Note: the PDK is modified. The flow below ran on IHP SG13G2 with a modified .lib file, in which the cells' delays, pin capacitances and power were randomly rescaled. The results are therefore not those of the original IHP SG13G2. The other PDK files (.lef, .gds, wire RC) are unchanged.

**config.mk**
```make
export PLATFORM = ihp-sg13g2
export DESIGN_NAME = bufg
export DESIGN_NICKNAME = d
export VERILOG_FILES = /design/src/rtl/bufg_pkg.sv /design/src/rtl/bufg_sync2.sv /design/src/rtl/bufg.sv
export SDC_FILE = /design/constraint.sdc
export NUM_CORES = 1
export LEC_CHECK = 0
export ABC_AREA = 1
export BUFFER_PORTS_ARGS = -buffer_cell sg13g2_buf_2
export CORE_MARGIN = 17
export CORE_UTILIZATION = 61
export DETAILED_ROUTE_END_ITERATION = 6
export GPL_ROUTABILITY_DRIVEN = 1
export HOLD_SLACK_MARGIN = 0.1
export LIB_FILES = /design/modified/sg13g2_stdcell_typ_1p20V_25C.lib
export PLACE_DENSITY_LB_ADDON = 0.15
export SETUP_SLACK_MARGIN = 0.02
export SKIP_LAST_GASP = 1
export SYNTH_ARGS = -nofsm -noshare
export SYNTH_HDL_FRONTEND = slang
export SYNTH_SLANG_ARGS = --single-unit
```
**constraint.sdc**
```tcl
create_clock -name CLK -period 2.2 [get_ports CLK]
set_input_delay 0.44 -clock CLK [delete_from_list [all_inputs] [get_ports CLK]]
set_output_delay 0.44 -clock CLK [all_outputs]
set_load 0.005 [all_outputs]
```
**src/rtl/bufg_pkg.sv**
```systemverilog
// Shared clocking defaults for the bufg clock buffer and its I-activity monitor.
package bufg_pkg;

    localparam int BUFG_TIMEOUT_DEFAULT = 1024;
    localparam int BUFG_CNT_W_DEFAULT   = 16;
    // Wide enough for the largest legal TIMEOUT (65535).
    localparam int BUFG_TMO_W           = 16;

endpackage

```
**src/rtl/bufg_sync2.sv**
```systemverilog
// Two-flop synchronizer bringing an asynchronous level into the clk domain.
module bufg_sync2 (
    input  logic clk,
    input  logic rst_i,
    input  logic d_i,
    output logic q_o
);

    localparam int STAGES = 2;

    logic [STAGES-1:0] sync_q;
    logic [STAGES-1:0] sync_d;

    genvar gi;
    generate
        for (gi = 0; gi < STAGES; gi++) begin : g_stage
            if (gi == 0) begin : g_first
                assign sync_d[gi] = d_i;
            end else begin : g_next
                assign sync_d[gi] = sync_q[gi-1];
            end
        end
    endgenerate

    always_ff @(posedge clk) begin
        if (rst_i) begin
            sync_q <= '0;
        end else begin
            sync_q <= sync_d;
        end
    end

    assign q_o = sync_q[STAGES-1];

endmodule

```
**src/rtl/bufg.sv**
```systemverilog
// Clock buffer with optional glitch-free enable, plus a CLK-domain monitor
// that counts rising edges of I and flags whether I is still toggling.
module bufg
    import bufg_pkg::*;
#(
    parameter int GATED   = 0,
    parameter int TIMEOUT = BUFG_TIMEOUT_DEFAULT,
    parameter int CNT_W   = BUFG_CNT_W_DEFAULT
) (
    input  logic             CLK,
    input  logic             RST,
    input  logic             I,
    input  logic             CE,
    output logic             O,
    output logic             ALIVE,
    output logic [CNT_W-1:0] EDGE_CNT
);

    localparam logic [BUFG_TMO_W-1:0] TMO_RELOAD = BUFG_TMO_W'(TIMEOUT);

    // ---------------- clock path ----------------
    generate
        if (GATED != 0) begin : g_gated
            // The latch stores the inverse of the enable so its natural
            // power-up value of 0 means "enabled"; RST never touches it.
            logic en_n_q;

            always_latch begin
                if (!I) begin
                    en_n_q <= ~CE;
                end
            end

            assign O = I & ~en_n_q;
        end else begin : g_buf
            logic unused_ce;
            assign unused_ce = CE;
            assign O = I;
        end
    endgenerate

    // ---------------- monitor ----------------
    logic i_sync;

    bufg_sync2 u_sync (
        .clk   (CLK),
        .rst_i (RST),
        .d_i   (I),
        .q_o   (i_sync)
    );

    logic                  i_prev_q, i_prev_d;
    logic [CNT_W-1:0]      cnt_q, cnt_d;
    logic [BUFG_TMO_W-1:0] tmo_q, tmo_d;
    logic                  rise;
    logic                  any_edge;

    always_comb begin
        i_prev_d = i_sync;
        rise     = i_sync & ~i_prev_q;
        any_edge = i_sync ^ i_prev_q;
        cnt_d    = cnt_q;
        tmo_d    = tmo_q;
        if (rise) begin
            cnt_d = cnt_q + CNT_W'(1);
        end
        // An edge wins over the final decrement, so ALIVE never blips low.
        if (any_edge) begin
            tmo_d = TMO_RELOAD;
        end else if (tmo_q != '0) begin
            tmo_d = tmo_q - BUFG_TMO_W'(1);
        end
    end

    always_ff @(posedge CLK) begin
        if (RST) begin
            i_prev_q <= 1'b0;
            cnt_q    <= '0;
            tmo_q    <= '0;
        end else begin
            i_prev_q <= i_prev_d;
            cnt_q    <= cnt_d;
            tmo_q    <= tmo_d;
        end
    end

    assign EDGE_CNT = cnt_q;
    assign ALIVE    = (tmo_q != '0);

endmodule

```
**ihp-sg13g2_excerpts/config.mk**
```make
# From ihp-sg13g2/config.mk (excerpt)
# The design's config.mk overrides what is set with ?=.
export DONT_USE_CELLS += \
sg13g2_lgcp_1 \
sg13g2_sighold \
sg13g2_slgcp_1 \
sg13g2_dfrbp_2
export CORE_MARGIN ?= 17.5
export PLACE_DENSITY ?= 0.65
export MIN_ROUTING_LAYER    ?= Metal2
export MAX_ROUTING_LAYER    ?= Metal5
```
**ihp-sg13g2_excerpts/tech.lef**
```lef
# From ihp-sg13g2/lef/sg13g2_tech.lef (excerpt)
LAYER Metal2
  TYPE ROUTING ;
  DIRECTION VERTICAL ;
  PITCH 0.48 ;
  WIDTH 0.20 ;
END Metal2
LAYER Metal3
  TYPE ROUTING ;
  DIRECTION HORIZONTAL ;
  PITCH 0.42 ;
  WIDTH 0.20 ;
END Metal3
LAYER Metal4
  TYPE ROUTING ;
  DIRECTION VERTICAL ;
  PITCH 0.48 ;
  WIDTH 0.20 ;
END Metal4
LAYER Metal5
  TYPE ROUTING ;
  DIRECTION HORIZONTAL ;
  PITCH 0.42 ;
  WIDTH 0.20 ;
END Metal5
# From ihp-sg13g2/lef/sg13g2_stdcell.lef (excerpt)
SITE CoreSite
  CLASS CORE ;
  SIZE 0.48 BY 3.78 ;
END CoreSite
```
**ihp-sg13g2_excerpts/setRC.tcl**
```tcl
# From ihp-sg13g2/setRC.tcl (excerpt)
# Resistance in kohm and capacitance in pF, per um of wire. Final timing uses extracted values instead.
set_layer_rc -layer Metal2 -resistance 2.53519E-03 -capacitance 1.69121E-04
set_layer_rc -layer Metal3 -resistance 1.54329E-03 -capacitance 1.82832E-04
set_layer_rc -layer Metal4 -resistance 6.31424E-04 -capacitance 1.66454E-04
set_layer_rc -layer Metal5 -resistance 6.84051E-04 -capacitance 8.57431E-05
set_wire_rc -signal -resistance 2.07259E-03 -capacitance 1.73072E-04
set_wire_rc -clock -resistance 2.48603E-03 -capacitance 1.44812E-04
```
**ihp-sg13g2_excerpts/modified/cells.lib**
```liberty
/* modified .lib (not the original values) */
/* Excerpt of the modified library that the flow read. It holds, for a selection of cell families,
   the type with the most total area after synthesis (run 1). It also covers part of the worst setup
   path after layout (run 1). Some of that path's arcs have their delay table, with only the index
   points near the path's slews and loads. The other tables are samples, cut to their first index
   points. Everything else is left out. */
/* /design/modified/sg13g2_stdcell_typ_1p20V_25C.lib (modified) */
library (sg13g2_stdcell_typ_1p20V_25C) {
  delay_model : table_lookup;
  capacitive_load_unit (1,pf);
  leakage_power_unit : "1pW";
  time_unit : "1ns";
  voltage_unit : "1V";
  nom_voltage : 1.2;
  power_lut_template (POWER_7x7ds1) {
    variable_1 : input_transition_time;
    variable_2 : total_output_net_capacitance;
  }
  lu_table_template (TIMING_DELAY_7x7ds1) {
    variable_1 : input_net_transition;
    variable_2 : total_output_net_capacitance;
  }
  power_lut_template (passive_POWER_7x1ds1) {
    variable_1 : input_transition_time;
  }
  cell (sg13g2_a21oi_1) {
    area : 9.072;
    cell_leakage_power : 75.5548;
    pin (Y) {
      direction : "output";
      function : "!((A1*A2)+B1)";
      timing () {
        related_pin : "A1";
        timing_sense : negative_unate;
        timing_type : combinational;
        cell_rise (TIMING_DELAY_7x7ds1) {
          index_1 ("0.0186, 0.0966");
          index_2 ("0.001, 0.0234");
          values ( \
            "0.0530085, 0.201934", \
            "0.082092, 0.238613" \
          );
        }
      }
    }
    pin (A1) {
      direction : "input";
      capacitance : 0.00250155;
      rise_capacitance : 0.00247831;
      fall_capacitance : 0.00252479;
    }
    pin (A2) {
      direction : "input";
      capacitance : 0.00253108;
      rise_capacitance : 0.00256953;
      fall_capacitance : 0.00249262;
    }
    pin (B1) {
      direction : "input";
      capacitance : 0.00238898;
      rise_capacitance : 0.0024475;
      fall_capacitance : 0.00233047;
    }
  }
  cell (sg13g2_buf_1) {
    area : 7.2576;
    cell_leakage_power : 79.4282;
    pin (X) {
      direction : "output";
      function : "A";
    }
    pin (A) {
      direction : "input";
      capacitance : 0.00205968;
      rise_capacitance : 0.00208638;
      fall_capacitance : 0.00203299;
    }
  }
  cell (sg13g2_buf_2) {
    area : 9.072;
    pin (X) {
      direction : "output";
      function : "A";
      timing () {
        related_pin : "A";
        timing_sense : positive_unate;
        timing_type : combinational;
        cell_fall (TIMING_DELAY_7x7ds1) {
          index_1 ("0.0186, 0.0966");
          index_2 ("0.001, 0.0468, 0.078");
          values ( \
            "0.0799725, 0.160564, 0.206595", \
            "0.127501, 0.209795, 0.255937" \
          );
        }
      }
    }
    pin (A) {
      direction : "input";
      capacitance : 0.00238353;
      rise_capacitance : 0.00242333;
      fall_capacitance : 0.00234372;
    }
  }
  cell (sg13g2_dfrbpq_1) {
    area : 48.9888;
    cell_leakage_power : 444.149;
    pin (Q) {
      direction : "output";
      function : "IQ";
    }
    pin (CLK) {
      direction : "input";
      capacitance : 0.00321283;
      rise_capacitance : 0.00344445;
      fall_capacitance : 0.00294261;
      internal_power () {
        rise_power (passive_POWER_7x1ds1) {
          index_1 ("0.0186, 0.0966, 0.174");
          values ( \
            "0.0186691, 0.0180162, 0.0180609" \
          );
        }
      }
    }
    pin (D) {
      direction : "input";
      capacitance : 0.00164676;
      rise_capacitance : 0.00163505;
      fall_capacitance : 0.00165848;
    }
    pin (RESET_B) {
      direction : "input";
      capacitance : 0.00590053;
      rise_capacitance : 0.00591204;
      fall_capacitance : 0.00589092;
    }
    ff (IQ,IQN) {
      clear : "RESET_B'";
      clocked_on : "CLK";
      next_state : "D";
    }
  }
  cell (sg13g2_dfrbpq_2) {
    area : 50.8032;
    pin (Q) {
      direction : "output";
      function : "IQ";
      timing () {
        related_pin : "CLK";
        timing_sense : non_unate;
        timing_type : rising_edge;
        cell_fall (TIMING_DELAY_7x7ds1) {
          index_1 ("0.0186, 0.0966");
          index_2 ("0.001, 0.0468");
          values ( \
            "0.173468, 0.238336", \
            "0.212548, 0.277341" \
          );
        }
      }
    }
    pin (CLK) {
      direction : "input";
      capacitance : 0.00322371;
      rise_capacitance : 0.00345572;
      fall_capacitance : 0.00295302;
    }
    pin (D) {
      direction : "input";
      capacitance : 0.001651;
      rise_capacitance : 0.00163946;
      fall_capacitance : 0.00166256;
    }
    pin (RESET_B) {
      direction : "input";
      capacitance : 0.00595164;
      rise_capacitance : 0.00596365;
      fall_capacitance : 0.00594162;
    }
    ff (IQ,IQN) {
      clear : "RESET_B'";
      clocked_on : "CLK";
      next_state : "D";
    }
  }
  cell (sg13g2_inv_1) {
    area : 5.4432;
    cell_leakage_power : 48.5125;
    pin (Y) {
      direction : "output";
      function : "!(A)";
      timing () {
        related_pin : "A";
        timing_sense : negative_unate;
        timing_type : combinational;
        cell_fall (TIMING_DELAY_7x7ds1) {
          index_1 ("0.0186, 0.0966");
          index_2 ("0.001, 0.0234");
          values ( \
            "0.0176966, 0.0642119", \
            "0.0353189, 0.104886" \
          );
        }
      }
      internal_power () {
        related_pin : "A";
        rise_power (POWER_7x7ds1) {
          index_1 ("0.0186, 0.0966, 0.174");
          index_2 ("0.001, 0.0234");
          values ( \
            "0.00217127, 0.00279212", \
            "0.00217063, 0.00244652", \
            "0.002433, 0.00236686" \
          );
        }
      }
    }
    pin (A) {
      direction : "input";
      capacitance : 0.00289612;
      rise_capacitance : 0.00294839;
      fall_capacitance : 0.00284387;
    }
  }
  cell (sg13g2_nand2_1) {
    area : 7.2576;
    cell_leakage_power : 76.3709;
    pin (Y) {
      direction : "output";
      function : "!(A*B)";
    }
    pin (A) {
      direction : "input";
      capacitance : 0.00343426;
      rise_capacitance : 0.00348389;
      fall_capacitance : 0.00338462;
    }
    pin (B) {
      direction : "input";
      capacitance : 0.00354396;
      rise_capacitance : 0.00368428;
      fall_capacitance : 0.00340364;
    }
  }
  cell (sg13g2_nand2b_2) {
    area : 14.5152;
    pin (Y) {
      direction : "output";
      function : "!(!A_N*B)";
      timing () {
        related_pin : "B";
        timing_sense : negative_unate;
        timing_type : combinational;
        cell_fall (TIMING_DELAY_7x7ds1) {
          index_1 ("0.0186, 0.0966, 0.174");
          index_2 ("0.001, 0.0468, 0.078");
          values ( \
            "0.0280464, 0.131678, 0.199734", \
            "0.0495194, 0.173784, 0.242608", \
            "0.0614483, 0.21038, 0.283396" \
          );
        }
      }
    }
    pin (A_N) {
      direction : "input";
      capacitance : 0.00261762;
      rise_capacitance : 0.00265619;
      fall_capacitance : 0.00257906;
    }
    pin (B) {
      direction : "input";
      capacitance : 0.00668264;
      rise_capacitance : 0.00679297;
      fall_capacitance : 0.0065723;
    }
  }
  cell (sg13g2_nor3_1) {
    area : 9.072;
    cell_leakage_power : 56.0996;
    pin (Y) {
      direction : "output";
      function : "!(A+B+C)";
      internal_power () {
        related_pin : "C";
        rise_power (POWER_7x7ds1) {
          index_1 ("0.0186, 0.0966");
          index_2 ("0.001, 0.0234");
          values ( \
            "0.00537478, 0.005966", \
            "0.00513052, 0.00557783" \
          );
        }
      }
    }
    pin (A) {
      direction : "input";
      capacitance : 0.00280021;
      rise_capacitance : 0.00276222;
      fall_capacitance : 0.00283819;
    }
    pin (B) {
      direction : "input";
      capacitance : 0.0028107;
      rise_capacitance : 0.00280176;
      fall_capacitance : 0.00281965;
    }
    pin (C) {
      direction : "input";
      capacitance : 0.00269585;
      rise_capacitance : 0.00276785;
      fall_capacitance : 0.00262385;
    }
  }
  cell (sg13g2_nor3_2) {
    area : 16.3296;
    pin (Y) {
      direction : "output";
      function : "!(A+B+C)";
      timing () {
        related_pin : "A";
        timing_sense : negative_unate;
        timing_type : combinational;
        cell_rise (TIMING_DELAY_7x7ds1) {
          index_1 ("0.0186, 0.0966");
          index_2 ("0.001, 0.0468");
          values ( \
            "0.0523653, 0.205885", \
            "0.0711678, 0.226403" \
          );
        }
      }
    }
    pin (A) {
      direction : "input";
      capacitance : 0.00535651;
      rise_capacitance : 0.00529534;
      fall_capacitance : 0.00541769;
    }
    pin (B) {
      direction : "input";
      capacitance : 0.00534917;
      rise_capacitance : 0.00534764;
      fall_capacitance : 0.0053507;
    }
    pin (C) {
      direction : "input";
      capacitance : 0.00518182;
      rise_capacitance : 0.00534113;
      fall_capacitance : 0.0050225;
    }
  }
  cell (sg13g2_tiehi) {
    area : 7.2576;
    cell_leakage_power : 33.0977;
    pin (L_HI) {
      direction : "output";
      function : "1";
    }
  }
  cell (sg13g2_xnor2_1) {
    area : 14.5152;
    cell_leakage_power : 186.976;
    pin (Y) {
      direction : "output";
      function : "!(A^B)";
      timing () {
        related_pin : "A";
        timing_sense : non_unate;
        timing_type : combinational;
        cell_rise (TIMING_DELAY_7x7ds1) {
          index_1 ("0.0186, 0.0966, 0.174");
          index_2 ("0.001, 0.0234, 0.039");
          values ( \
            "0.0685391, 0.234883, 0.348197", \
            "0.103242, 0.275415, 0.389188", \
            "0.124799, 0.310422, 0.425178" \
          );
        }
      }
    }
    pin (A) {
      direction : "input";
      capacitance : 0.00612775;
      rise_capacitance : 0.00616393;
      fall_capacitance : 0.00609157;
    }
    pin (B) {
      direction : "input";
      capacitance : 0.00554626;
      rise_capacitance : 0.00556947;
      fall_capacitance : 0.00552304;
    }
  }
}
```
Results with the modified .lib:
* Cells and area after synthesis (run 1), for the excerpt's cell types
Cells by type:
- dfrbpq_1 | number 35, area of all instances 1714.6 um2
- nor3_1 | number 32, area of all instances 290.3 um2
- inv_1 | number 25, area of all instances 136.1 um2
- nor3_2 | number 7, area of all instances 114.3 um2
- xnor2_1 | number 7, area of all instances 101.6 um2
- nand2_1 | number 7, area of all instances 50.8 um2
- buf_1 | number 4, area of all instances 29.0 um2
- nand2b_2 | number 2, area of all instances 29.0 um2
- a21oi_1 | number 1, area of all instances 9.1 um2
- tiehi | number 1, area of all instances 7.3 um2
- types not in the excerpt (8) | number 53, area of all instances 471.7 um2
- total | number 174, area of all instances 2953.8 um2

* Slew, load and delay along the final worst setup path (run 1)
Loads are pin plus wire capacitance. Wire resistance can move a delay away from a plain table lookup.
Launch: kind reg2out, clock arrival at the launching flip-flop 0.3094 ns
Arcs:
- dfrbpq_2 | timing arc CLK->Q, edges rise->fall, input wire delay 0.0000 ns, slew at the input 0.0745 ns, output load 0.0228 pF, cell delay 0.2321 ns, arrival at the output 0.5414 ns
- nor3_2 | timing arc A->Y, edges fall->rise, input wire delay 0.0003 ns, slew at the input 0.0493 ns, output load 0.0153 pF, cell delay 0.1079 ns, arrival at the output 0.6496 ns
- nand2b_2 | timing arc B->Y, edges rise->fall, input wire delay 0.0001 ns, slew at the input 0.0977 ns, output load 0.0165 pF, cell delay 0.0918 ns, arrival at the output 0.7415 ns
- nor3_2 | timing arc C->Y, edges fall->rise, input wire delay 0.0002 ns, slew at the input 0.0724 ns, output load 0.0146 pF, cell delay 0.0936 ns, arrival at the output 0.8353 ns
- inv_2 | timing arc A->Y, edges rise->fall, input wire delay 0.0001 ns, slew at the input 0.0956 ns, output load 0.0091 pF, cell delay 0.0432 ns, arrival at the output 0.8786 ns
- nor3_2 | timing arc C->Y, edges fall->rise, input wire delay 0.0001 ns, slew at the input 0.0286 ns, output load 0.0143 pF, cell delay 0.0823 ns, arrival at the output 0.9610 ns
- nand2b_2 | timing arc B->Y, edges rise->fall, input wire delay 0.0001 ns, slew at the input 0.0918 ns, output load 0.0170 pF, cell delay 0.0910 ns, arrival at the output 1.0521 ns
- nor3_2 | timing arc C->Y, edges fall->rise, input wire delay 0.0002 ns, slew at the input 0.0729 ns, output load 0.0189 pF, cell delay 0.1089 ns, arrival at the output 1.1612 ns
- nand3_1 | timing arc B->Y, edges rise->fall, input wire delay 0.0002 ns, slew at the input 0.1146 ns, output load 0.0110 pF, cell delay 0.1521 ns, arrival at the output 1.3135 ns
- nor3_2 | timing arc C->Y, edges fall->rise, input wire delay 0.0001 ns, slew at the input 0.1202 ns, output load 0.0075 pF, cell delay 0.0787 ns, arrival at the output 1.3923 ns
- inv_1 | timing arc A->Y, edges rise->fall, input wire delay 0.0001 ns, slew at the input 0.0717 ns, output load 0.0070 pF, cell delay 0.0464 ns, arrival at the output 1.4387 ns
- buf_2 | timing arc A->X, edges fall->fall, input wire delay 0.0000 ns, slew at the input 0.0325 ns, output load 0.0077 pF, cell delay 0.1002 ns, arrival at the output 1.5390 ns
End of the path: arrival time 1.5391 ns, required time 1.7600 ns, path slack 0.2209 ns

Results with the modified .lib:
==> flow_metrics.tcl, run 1 <==
set metrics [dict create \
    outcome "finished, final reports clean" \
    crit_start "tmo_q[0]" \
    cp.required_ns 1.76 \
    synth_flop_cell "dfrbpq_1" \
    drc_errors 0 \
    yosysMostFrequentCell "dfrbpq_1" \
    setup.worst_path.class "register to output port" \
    antennaDiodeCount 0 \
    clockPowerShare_pct 12.4 \
    num_rows 17 \
    wl_metal4_um 89 \
    fin_crit_ns 1.98 \
    synthCells 174 \
    drtIter0Drc 51 \
    area_growth_pct 20.8 \
    synth.largest_area_cell "dfrbpq_1" \
    synth-xor-area-share_pct 5.41 \
    die_h_um 104 \
    wirelength_um 4200 \
    r2r_slack_ns 0.48 \
    synth_compound_area_share_pct 0.307 \
    grt_max_degree 9 \
    first_pass_iters 4 \
    fin_setup_tns_ns 0 \
    drv_fanout 0 \
    yosys_warnings 1 \
    rsz0062_at_grt "false" \
    cp_max_fo 4 \
    cp_top_family "simple AND/OR/NAND/NOR gates" \
    clock-root-buffer "buf_2" \
    synth_top_area_share_pct 58.0 \
    cts_tree "built" \
    dr_total_vias 1234 \
    synth_mux_area_share_pct 0 \
    drv_slew 0 \
    avgSynthCellArea_um2 17.0 \
    cts.sinks 35 \
    max-slew-margin-rel_pct 91.3 \
    wire_per_inst_um 16.9 \
    worstPathCellList "nor3_2, nand2b_2, nor3_2, inv_2, nor3_2, nand2b_2, nor3_2, nand3_1, nor3_2, inv_1, buf_2" \
    skew_ns 0.00868 \
    fin_crit_sh_pct 90.0 \
    seq_area_frac_synth_pct 58.0 \
    synth_area_um2 2950 \
    overflow 0 \
    initial_core_util_pct 66.5 \
    grt_usage_pct 6.06 \
    drv_cap 0 \
    irDropWorstVdd_v 0.00498 \
    grt_pass1_vias 1252 \
    power_frac_seq_pct 70.6 \
    synth_common_cells "dfrbpq_1, nor3_1, nor2_1, inv_1, nor2b_1" \
    core_area_um2 4440 \
    powerDensity_nw_per_um2 665 \
    drive_above_1_share_pct 18.5 \
    dr.max_layer_used "Metal4" \
    hold_violations 0 \
    grt_first_pass_wirelength_um 7140 \
    clock_latency_ns 0.32 \
    ys_types 18 \
    hold_path.startpoint "u_sync.sync_q[0]" \
    start_kind "register" \
    clock_path_buffers 2 \
    metal2Wirelength_um 2530 \
    crit_top_cell "nor3_2" \
    synth_comb_area_leader "simple AND/OR/NAND/NOR gates" \
    hold_buffers 0 \
    internal-power_mw 2.01 \
    gp_congestion 0.482 \
    total_leakage_power_nw 48.6 \
    cp_slowest_stage_delay_ns 0.23 \
    ant_nets 0 \
    port_buffers 20 \
    dieArea_um2 10700 \
    nWellTaps 0 \
    worst_pin_slew_ns 0.219 \
    hpwl_um 3260 \
    swShare_pct 15.2 \
    ys_top_cells_by_area "dfrbpq_1, nor3_1, nor2_1, inv_1, nor3_2" \
    whs_ns 0.269 \
    ys_ff_latch 35 \
    die_w_um 104 \
    wl_metal3_um 1580 \
    setup_viol 0 \
    clk_pin_slew_worst_paths_ns 0.08 \
    layout.nets 249 \
    critPathCaptureType "output port" \
    arrival_ns 1.54 \
    htree_levels 3 \
    timing.critical_path.buf_inv 3 \
    timing.rr.start "tmo_q[0]" \
    post_drt_via_cell_ratio 4.98 \
    crit_slowest_cell "dfrbpq_2" \
    hold_path_class "register to register" \
    fmax_ghz 0.505 \
    p_sw_mw 0.361 \
    synthSimpleGateAreaFrac_pct 29.4 \
    io_pins 22 \
    comb_power_share_pct 17.0 \
    cts_buffers 9 \
    grt_antenna_before_repair 0 \
]
layer usage:
metal | global-route usage [%] | up-vias
Metal1 | - | 692
Metal2 | 17.1 | 519
Metal3 | 8.35 | 23
Metal4 | 0 | 0
Metal5 | 0 | -
what timing repair did:
item / 4_1_cts / 5_1_grt
setup buffers: 0 / 4
gates resized for setup: 0 / 2
endpoints found under the setup margin: 0 / 1
per-stage QoR:
stage / cells / total power, mW / worst slack, ns / instance area (µm²) / utilization (%)
6_report: 248 / 2.37 / 0.221 / 3570 / 80.3
5_1_grt: 248 / 2.46 / 0.0188 / 3570 / 80.3
4_1_cts: 244 / 2.36 / 0.102 / 3530 / 79.6
3_5_place_dp: 230 / 2.09 / 0.406 / 3380 / 76.1
3_3_place_gp: 230 / 2.07 / 0.450 / 3380 / 76.1
2_1_floorplan: 208 / 2.04 / 0.631 / 3200 / -
registers in the layout (all words and copies together), names as in the netlist:
name,count
u_sync.sync_q,2
i_prev_q,1
tmo_q,16
EDGE_CNT,16
placed cells by master (no fill, tap or decap), types with 8 or more instances in the layout:
master	synthesis	final
dfrbpq_1	35	33
nor3_1	32	32
buf_2	0	29
inv_1	25	25
nor2b_1	8	8
buf_1	4	11
nor2_1	30	30
tiehi	1	35
power by group through the flow:
| stage | Sequential, mW | Combinational [mW] | Clock (mW) |
|---|---|---|---|
| finish | 1.68 | 0.403 | 0.294 |
| global route | 1.68 | 0.447 | 0.334 |
| CTS | 1.67 | 0.389 | 0.303 |
| detailed placement | 1.71 | 0.384 | 0 |
| global placement | 1.70 | 0.373 | 0 |
| floorplan | 1.70 | 0.346 | 0 |
path summary, 6_finish.rpt:
check                           depth (start not counted)                to
worst max register to register                         12         tmo_q[14]
worst max-delay path                                   11             ALIVE
worst min register to register                          1  u_sync.sync_q[1]
worst min-delay path                                    1  u_sync.sync_q[1]
cell families (layout without fill, tap and decap cells):
kind of cell | after synthesis | in the layout
buffers and inverters | 31 | 71
xor gates and xnor gates | 11 | 11
AOI/OAI and AO/OA | 1 | 1
other | 1 | 35
DFF | 35 | 35
and+or+nand+nor | 95 | 95
area by class of cell:
cell class	count	area, µm²
clock buffers	14	154
fillers	184	875
inverters	26	143
multi-input cells	107	1040
flip-flops and latches	35	1720
tie cells	35	254
repair buffers	31	261
No activity file was read; power rests on OpenSTA's default activity.
==> run 2, diff against run 1 <==
==> constraint.sdc (replaced) <==
create_clock -name CLK -period 2.5 [get_ports CLK]
set_input_delay 0.5 -clock CLK [delete_from_list [all_inputs] [get_ports CLK]]
set_output_delay 0.5 -clock CLK [all_outputs]
set_load 0.005 [all_outputs]
Results with the modified .lib:
==> run 2 against run 1 <==
Design area decreased by 1.1%. Critical path depth is the same. Cell count decreased by 2.0%. Sequential share of layout area increased by 0.44 points. First-iteration DRC count up 31%. Hold slack improved by 0.0046 ns. Utilization fell by 0.90 points. Largest cell class unchanged. Largest power group unchanged. Highest routed layer unchanged.
==> flow_metrics.tcl, run 2 (synthesis results as in run 1) <==
set metrics [dict create \
    area_growth_pct 19.4 \
    core_area_um2 4440 \
    power_mw 2.08 \
    fin_crit_ns 2.19 \
    cts_buffers 9 \
    clockPowerShare_pct 12.5 \
    clk_pin_slew_worst_paths_ns 0.08 \
    first_pass_iters 4 \
    post_drt_via_cell_ratio 5.04 \
    clock_latency_ns 0.31 \
    critPathCaptureType "output port" \
    grt_max_degree 9 \
    cp.required_ns 2.00 \
    timing.rr.start "tmo_q[0]" \
    outcome "finished, final reports clean" \
    comb_power_share_pct 16.8 \
    overflow 0 \
    placed_cell_area_um2 3370 \
    worstPathCellList "nor3_2, nand2b_2, nor3_2, inv_2, nor3_2, nand2b_2, nor3_2, nand3_1, nor3_2, inv_1, buf_2" \
    layout_common_cells "dfrbpq_1, tiehi, nor3_1" \
    cp_max_fo 5 \
    total_leakage_power_nw 50.6 \
    nWellTaps 0 \
    rsz0062_at_grt "false" \
    swShare_pct 15.6 \
    arrival_ns 1.69 \
    hold_buffers 0 \
    max-slew-margin-rel_pct 91.3 \
    drv_slew 0 \
    initial_core_util_pct 66.5 \
    drive_above_1_share_pct 18.1 \
    cts_tree "built" \
    grt_usage_pct 6.30 \
    die_w_um 104 \
    wl_metal4_um 74 \
    worst_pin_slew_ns 0.218 \
    post_cts.repair.setup_buffers 0 \
    hpwl_um 3370 \
    clock_path_buffers 2 \
    r2r_cells 12 \
    wire_per_inst_um 17.7 \
    timing.critical_path.buf_inv 3 \
    drv_fanout 0 \
    r2r_slack_ns 0.62 \
    metal2Wirelength_um 2750 \
    powerDensity_nw_per_um2 590 \
    grt_first_pass_wirelength_um 7450 \
    hold_violations 0 \
    gp_congestion 0.482 \
    setup_viol 0 \
    cp_slowest_stage_delay_ns 0.25 \
    dr_total_vias 1225 \
    power_frac_seq_pct 70.6 \
    clock-root-buffer "buf_2" \
    whs_ns 0.273 \
    irDropWorstVdd_v 0.00364 \
    setup.worst_path.class "register to output port" \
    crit_slowest_cell "dfrbpq_1" \
    p_sw_mw 0.325 \
    cp_top_family "simple AND/OR/NAND/NOR gates" \
    fin_crit_sh_pct 87.7 \
    final_area_um2 3530 \
    rr_endpoint "tmo_q[14]" \
    fmax_ghz 0.456 \
    grt_pass1_vias 1271 \
    layout.nets 244 \
    final_util_pct 79.4 \
    hold_path_class "register to register" \
    cts.sinks 35 \
    drc_errors 0 \
    antennaDiodeCount 0 \
    wl_metal3_um 1460 \
    crit_top_cell "nor3_2" \
    critical_path.endpoint "ALIVE" \
    grt_antenna_before_repair 0 \
    dieArea_um2 10700 \
    htree_levels 3 \
    start_kind "register" \
    num_rows 17 \
    fin_setup_tns_ns 0 \
    crit_start "tmo_q[0]" \
    port_buffers 20 \
    internal-power_mw 1.76 \
    io_pins 22 \
    ctsResizeCount 0 \
    skew_ns 0.00717 \
    ant_nets 0 \
    drv_cap 0 \
    path_depth 11 \
    die_h_um 104 \
    wirelength_um 4290 \
    drtIter0Drc 67 \
]
## run 2: cell type report
type                    count  area (µm²)
clock buffers              14         154
multi-input cells         107        1040
inverters                  26         143
tie cells                  35         254
flip-flops and latches     35        1710
repair buffers             26         225
fillers                   181         914
## run 2: per-layer routing
metal   up-vias  GRT usage [%]  part of all wire, %
Metal1      679              -                    -
Metal2      530           18.8                   64
Metal3       16           7.91                   34
Metal4        0              0                  1.7
Metal5        -              0                    0
## run 2: power groups by stage
stage / Combinational (mW) / Clock, mW / Sequential, mW
floorplan: 0.304 / 0 / 1.49
global placement: 0.327 / 0 / 1.50
detailed placement: 0.346 / 0 / 1.50
CTS: 0.353 / 0.267 / 1.47
global route: 0.394 / 0.290 / 1.47
finish: 0.351 / 0.261 / 1.47
## run 2: metrics by stage
stage / setup slack (ns) / cells
floorplan: 0.871 / 208
global placement: 0.745 / 229
detailed placement: 0.686 / 229
CTS: 0.282 / 243
global route: 0.116 / 243
finish: 0.308 / 243
## run 2: worst min-delay path by stage
stage	start	to	slack, ns	depth (start not counted)
2_1_floorplan	u_sync.sync_q[0]	u_sync.sync_q[1]	0.24	1
3_3_place_gp	u_sync.sync_q[0]	u_sync.sync_q[1]	0.24	1
3_5_place_dp	u_sync.sync_q[0]	u_sync.sync_q[1]	0.25	1
4_1_cts	u_sync.sync_q[0]	u_sync.sync_q[1]	0.28	1
5_1_grt	u_sync.sync_q[0]	u_sync.sync_q[1]	0.29	1
6_report	u_sync.sync_q[0]	u_sync.sync_q[1]	0.27	1
==> run 3, diff against run 2 <==
--- a/config.mk
+++ b/config.mk
@@ -7,6 +7,7 @@
 export LEC_CHECK = 0
 export ABC_AREA = 1
 export BUFFER_PORTS_ARGS = -buffer_cell sg13g2_buf_2
+export CAP_MARGIN = 20
 export CORE_MARGIN = 17
 export CORE_UTILIZATION = 61
 export DETAILED_ROUTE_END_ITERATION = 6
@@ -14,6 +15,7 @@
 export HOLD_SLACK_MARGIN = 0.1
 export LIB_FILES = /design/modified/sg13g2_stdcell_typ_1p20V_25C.lib
 export PLACE_DENSITY_LB_ADDON = 0.15
+export REMOVE_ABC_BUFFERS = 1
 export SETUP_SLACK_MARGIN = 0.02
 export SKIP_LAST_GASP = 1
 export SYNTH_ARGS = -nofsm -noshare
Results with the modified .lib:
==> run 3 against run 2 <==
Sequential power hardly changed. Sequential share of layout area is 0.10 points higher. Sequential cell count is the same. Die area unchanged. Via count increased by 1.1%. Global-route usage up 0.088 points. Register-to-register slack improved by 0.19 ns. Highest routed layer unchanged.
==> flow_metrics.tcl, run 3 (synthesis results as in run 1) <==
set metrics [dict create \
    outcome "finished, final reports clean" \
    cp_slowest_stage_delay_ns 0.24 \
    io_pins 22 \
    hold_violations 0 \
    ctsResizeCount 0 \
    cp.required_ns 2.00 \
    max-slew-margin-rel_pct 91.3 \
    fin_setup_tns_ns 0 \
    nWellTaps 0 \
    dieArea_um2 10700 \
    drc_errors 0 \
    cts_buffers 9 \
    drv_cap 0 \
    clk_pin_slew_worst_paths_ns 0.08 \
    drv_slew 0 \
    post_cts.repair.setup_buffers 0 \
    fillers 192 \
    grt_pass1_vias 1286 \
    whs_ns 0.264 \
    critPathCaptureType "output port" \
    crit_top_cell "nor3_2" \
    crit_slowest_cell "dfrbpq_1" \
    grt_antenna_before_repair 0 \
    setup_viol 0 \
    die_h_um 104 \
    clock-root-buffer "buf_2" \
    power_mw 2.08 \
    ant_nets 0 \
    start_kind "register" \
    worstPathCellList "nor3_2, nand2b_2, nor3_2, inv_2, nor3_2, nand2b_2, nor3_2, nand3_1, nor3_2, inv_1, buf_2" \
    drtIter0Drc 75 \
    initial_core_util_pct 66.5 \
    num_rows 17 \
    wire_per_inst_um 17.3 \
    final_area_um2 3520 \
    dp_slack_ns 0.552 \
    htree_levels 3 \
    skew_ns 0.00720 \
    overflow 0 \
    min_path_cells 1 \
    clock_path_buffers 2 \
    worst_slack_ns 0.266 \
    cts.sinks 35 \
    wirelength_um 4190 \
    cp_max_fo 8 \
    clock_latency_ns 0.32 \
    grt_first_pass_wirelength_um 7320 \
    hold_buffers 0 \
    hold_path_class "register to register" \
    setup.worst_path.class "register to output port" \
    cts_tree "built" \
    placed_cell_area_um2 3360 \
    hpwl_um 3250 \
    arrival_ns 1.73 \
    layout.nets 243 \
    first_pass_iters 4 \
    core_area_um2 4440 \
    rsz0062_at_grt "false" \
    fin_crit_ns 2.23 \
    grt_max_degree 9 \
    fin_crit_sh_pct 89.4 \
    dr_total_vias 1239 \
    post_drt_via_cell_ratio 5.12 \
    drive_above_1_share_pct 18.2 \
    layout_common_cells "dfrbpq_1, tiehi, nor3_1" \
    port_buffers 20 \
    antennaDiodeCount 0 \
    total_leakage_power_nw 49.0 \
    irDropWorstVdd_v 0.00324 \
    drv_fanout 0 \
    die_w_um 104 \
    area_growth_pct 19.2 \
    fmax_ghz 0.448 \
    powerDensity_nw_per_um2 591 \
    grt_usage_pct 6.39 \
    r2r_cells 11 \
    gp_congestion 0.478 \
    worst_pin_slew_ns 0.217 \
]
## run 3: cell types whose count changed in the layout (fill, tap and decap cells not counted), sizes merged
| cell | delta |
|---|---|
| buf | -1 |
## run 3: final timing paths
path                                  startpoint               end  slack [ns]
worst max register to register          tmo_q[0]          tmo_q[4]        0.81
worst min register to register  u_sync.sync_q[0]  u_sync.sync_q[1]        0.26
worst max-delay path                    tmo_q[0]             ALIVE        0.27
worst min-delay path            u_sync.sync_q[0]  u_sync.sync_q[1]        0.26
## run 3: per-layer routing
metal   track usage (%)  vias to the layer above  routed length [µm]
Metal1                -                      678                   -
Metal4            0.136                        0                 117
Metal2             17.6                      534                2370
Metal5                0                        -                   0
Metal3             8.96                       27                1700
## run 3: stage by stage
stage / utilization [%] / std cells
after floorplan: - / 203
after global placement: 75.6 / 227
after detailed placement: 75.6 / 227
after CTS: 79.1 / 241
after global routing: 79.2 / 242
final: 79.2 / 242
## run 3: power by group
| part | switching, mW | internal [mW] |
|---|---|---|
| Combinational | 0.157 | 0.191 |
| Clock | 0.133 | 0.129 |
| Sequential | 0.0327 | 1.44 |
## run 3: cell type report
type	count	area [µm²]	area share (%)
multi-input combinational	107	1040	29.4
inverter	26	143	4.07
tie	35	254	7.22
sequential	35	1710	48.7
clock buffer	14	154	4.38
timing repair buffer	25	218	6.19
## run 3: worst max-delay path: cells and delay by family, from the launching register on
family	cells	cell delay, ns
buffers and inverters	3	0.23
DFF	1	0.24
and+or+nand+nor	8	0.93
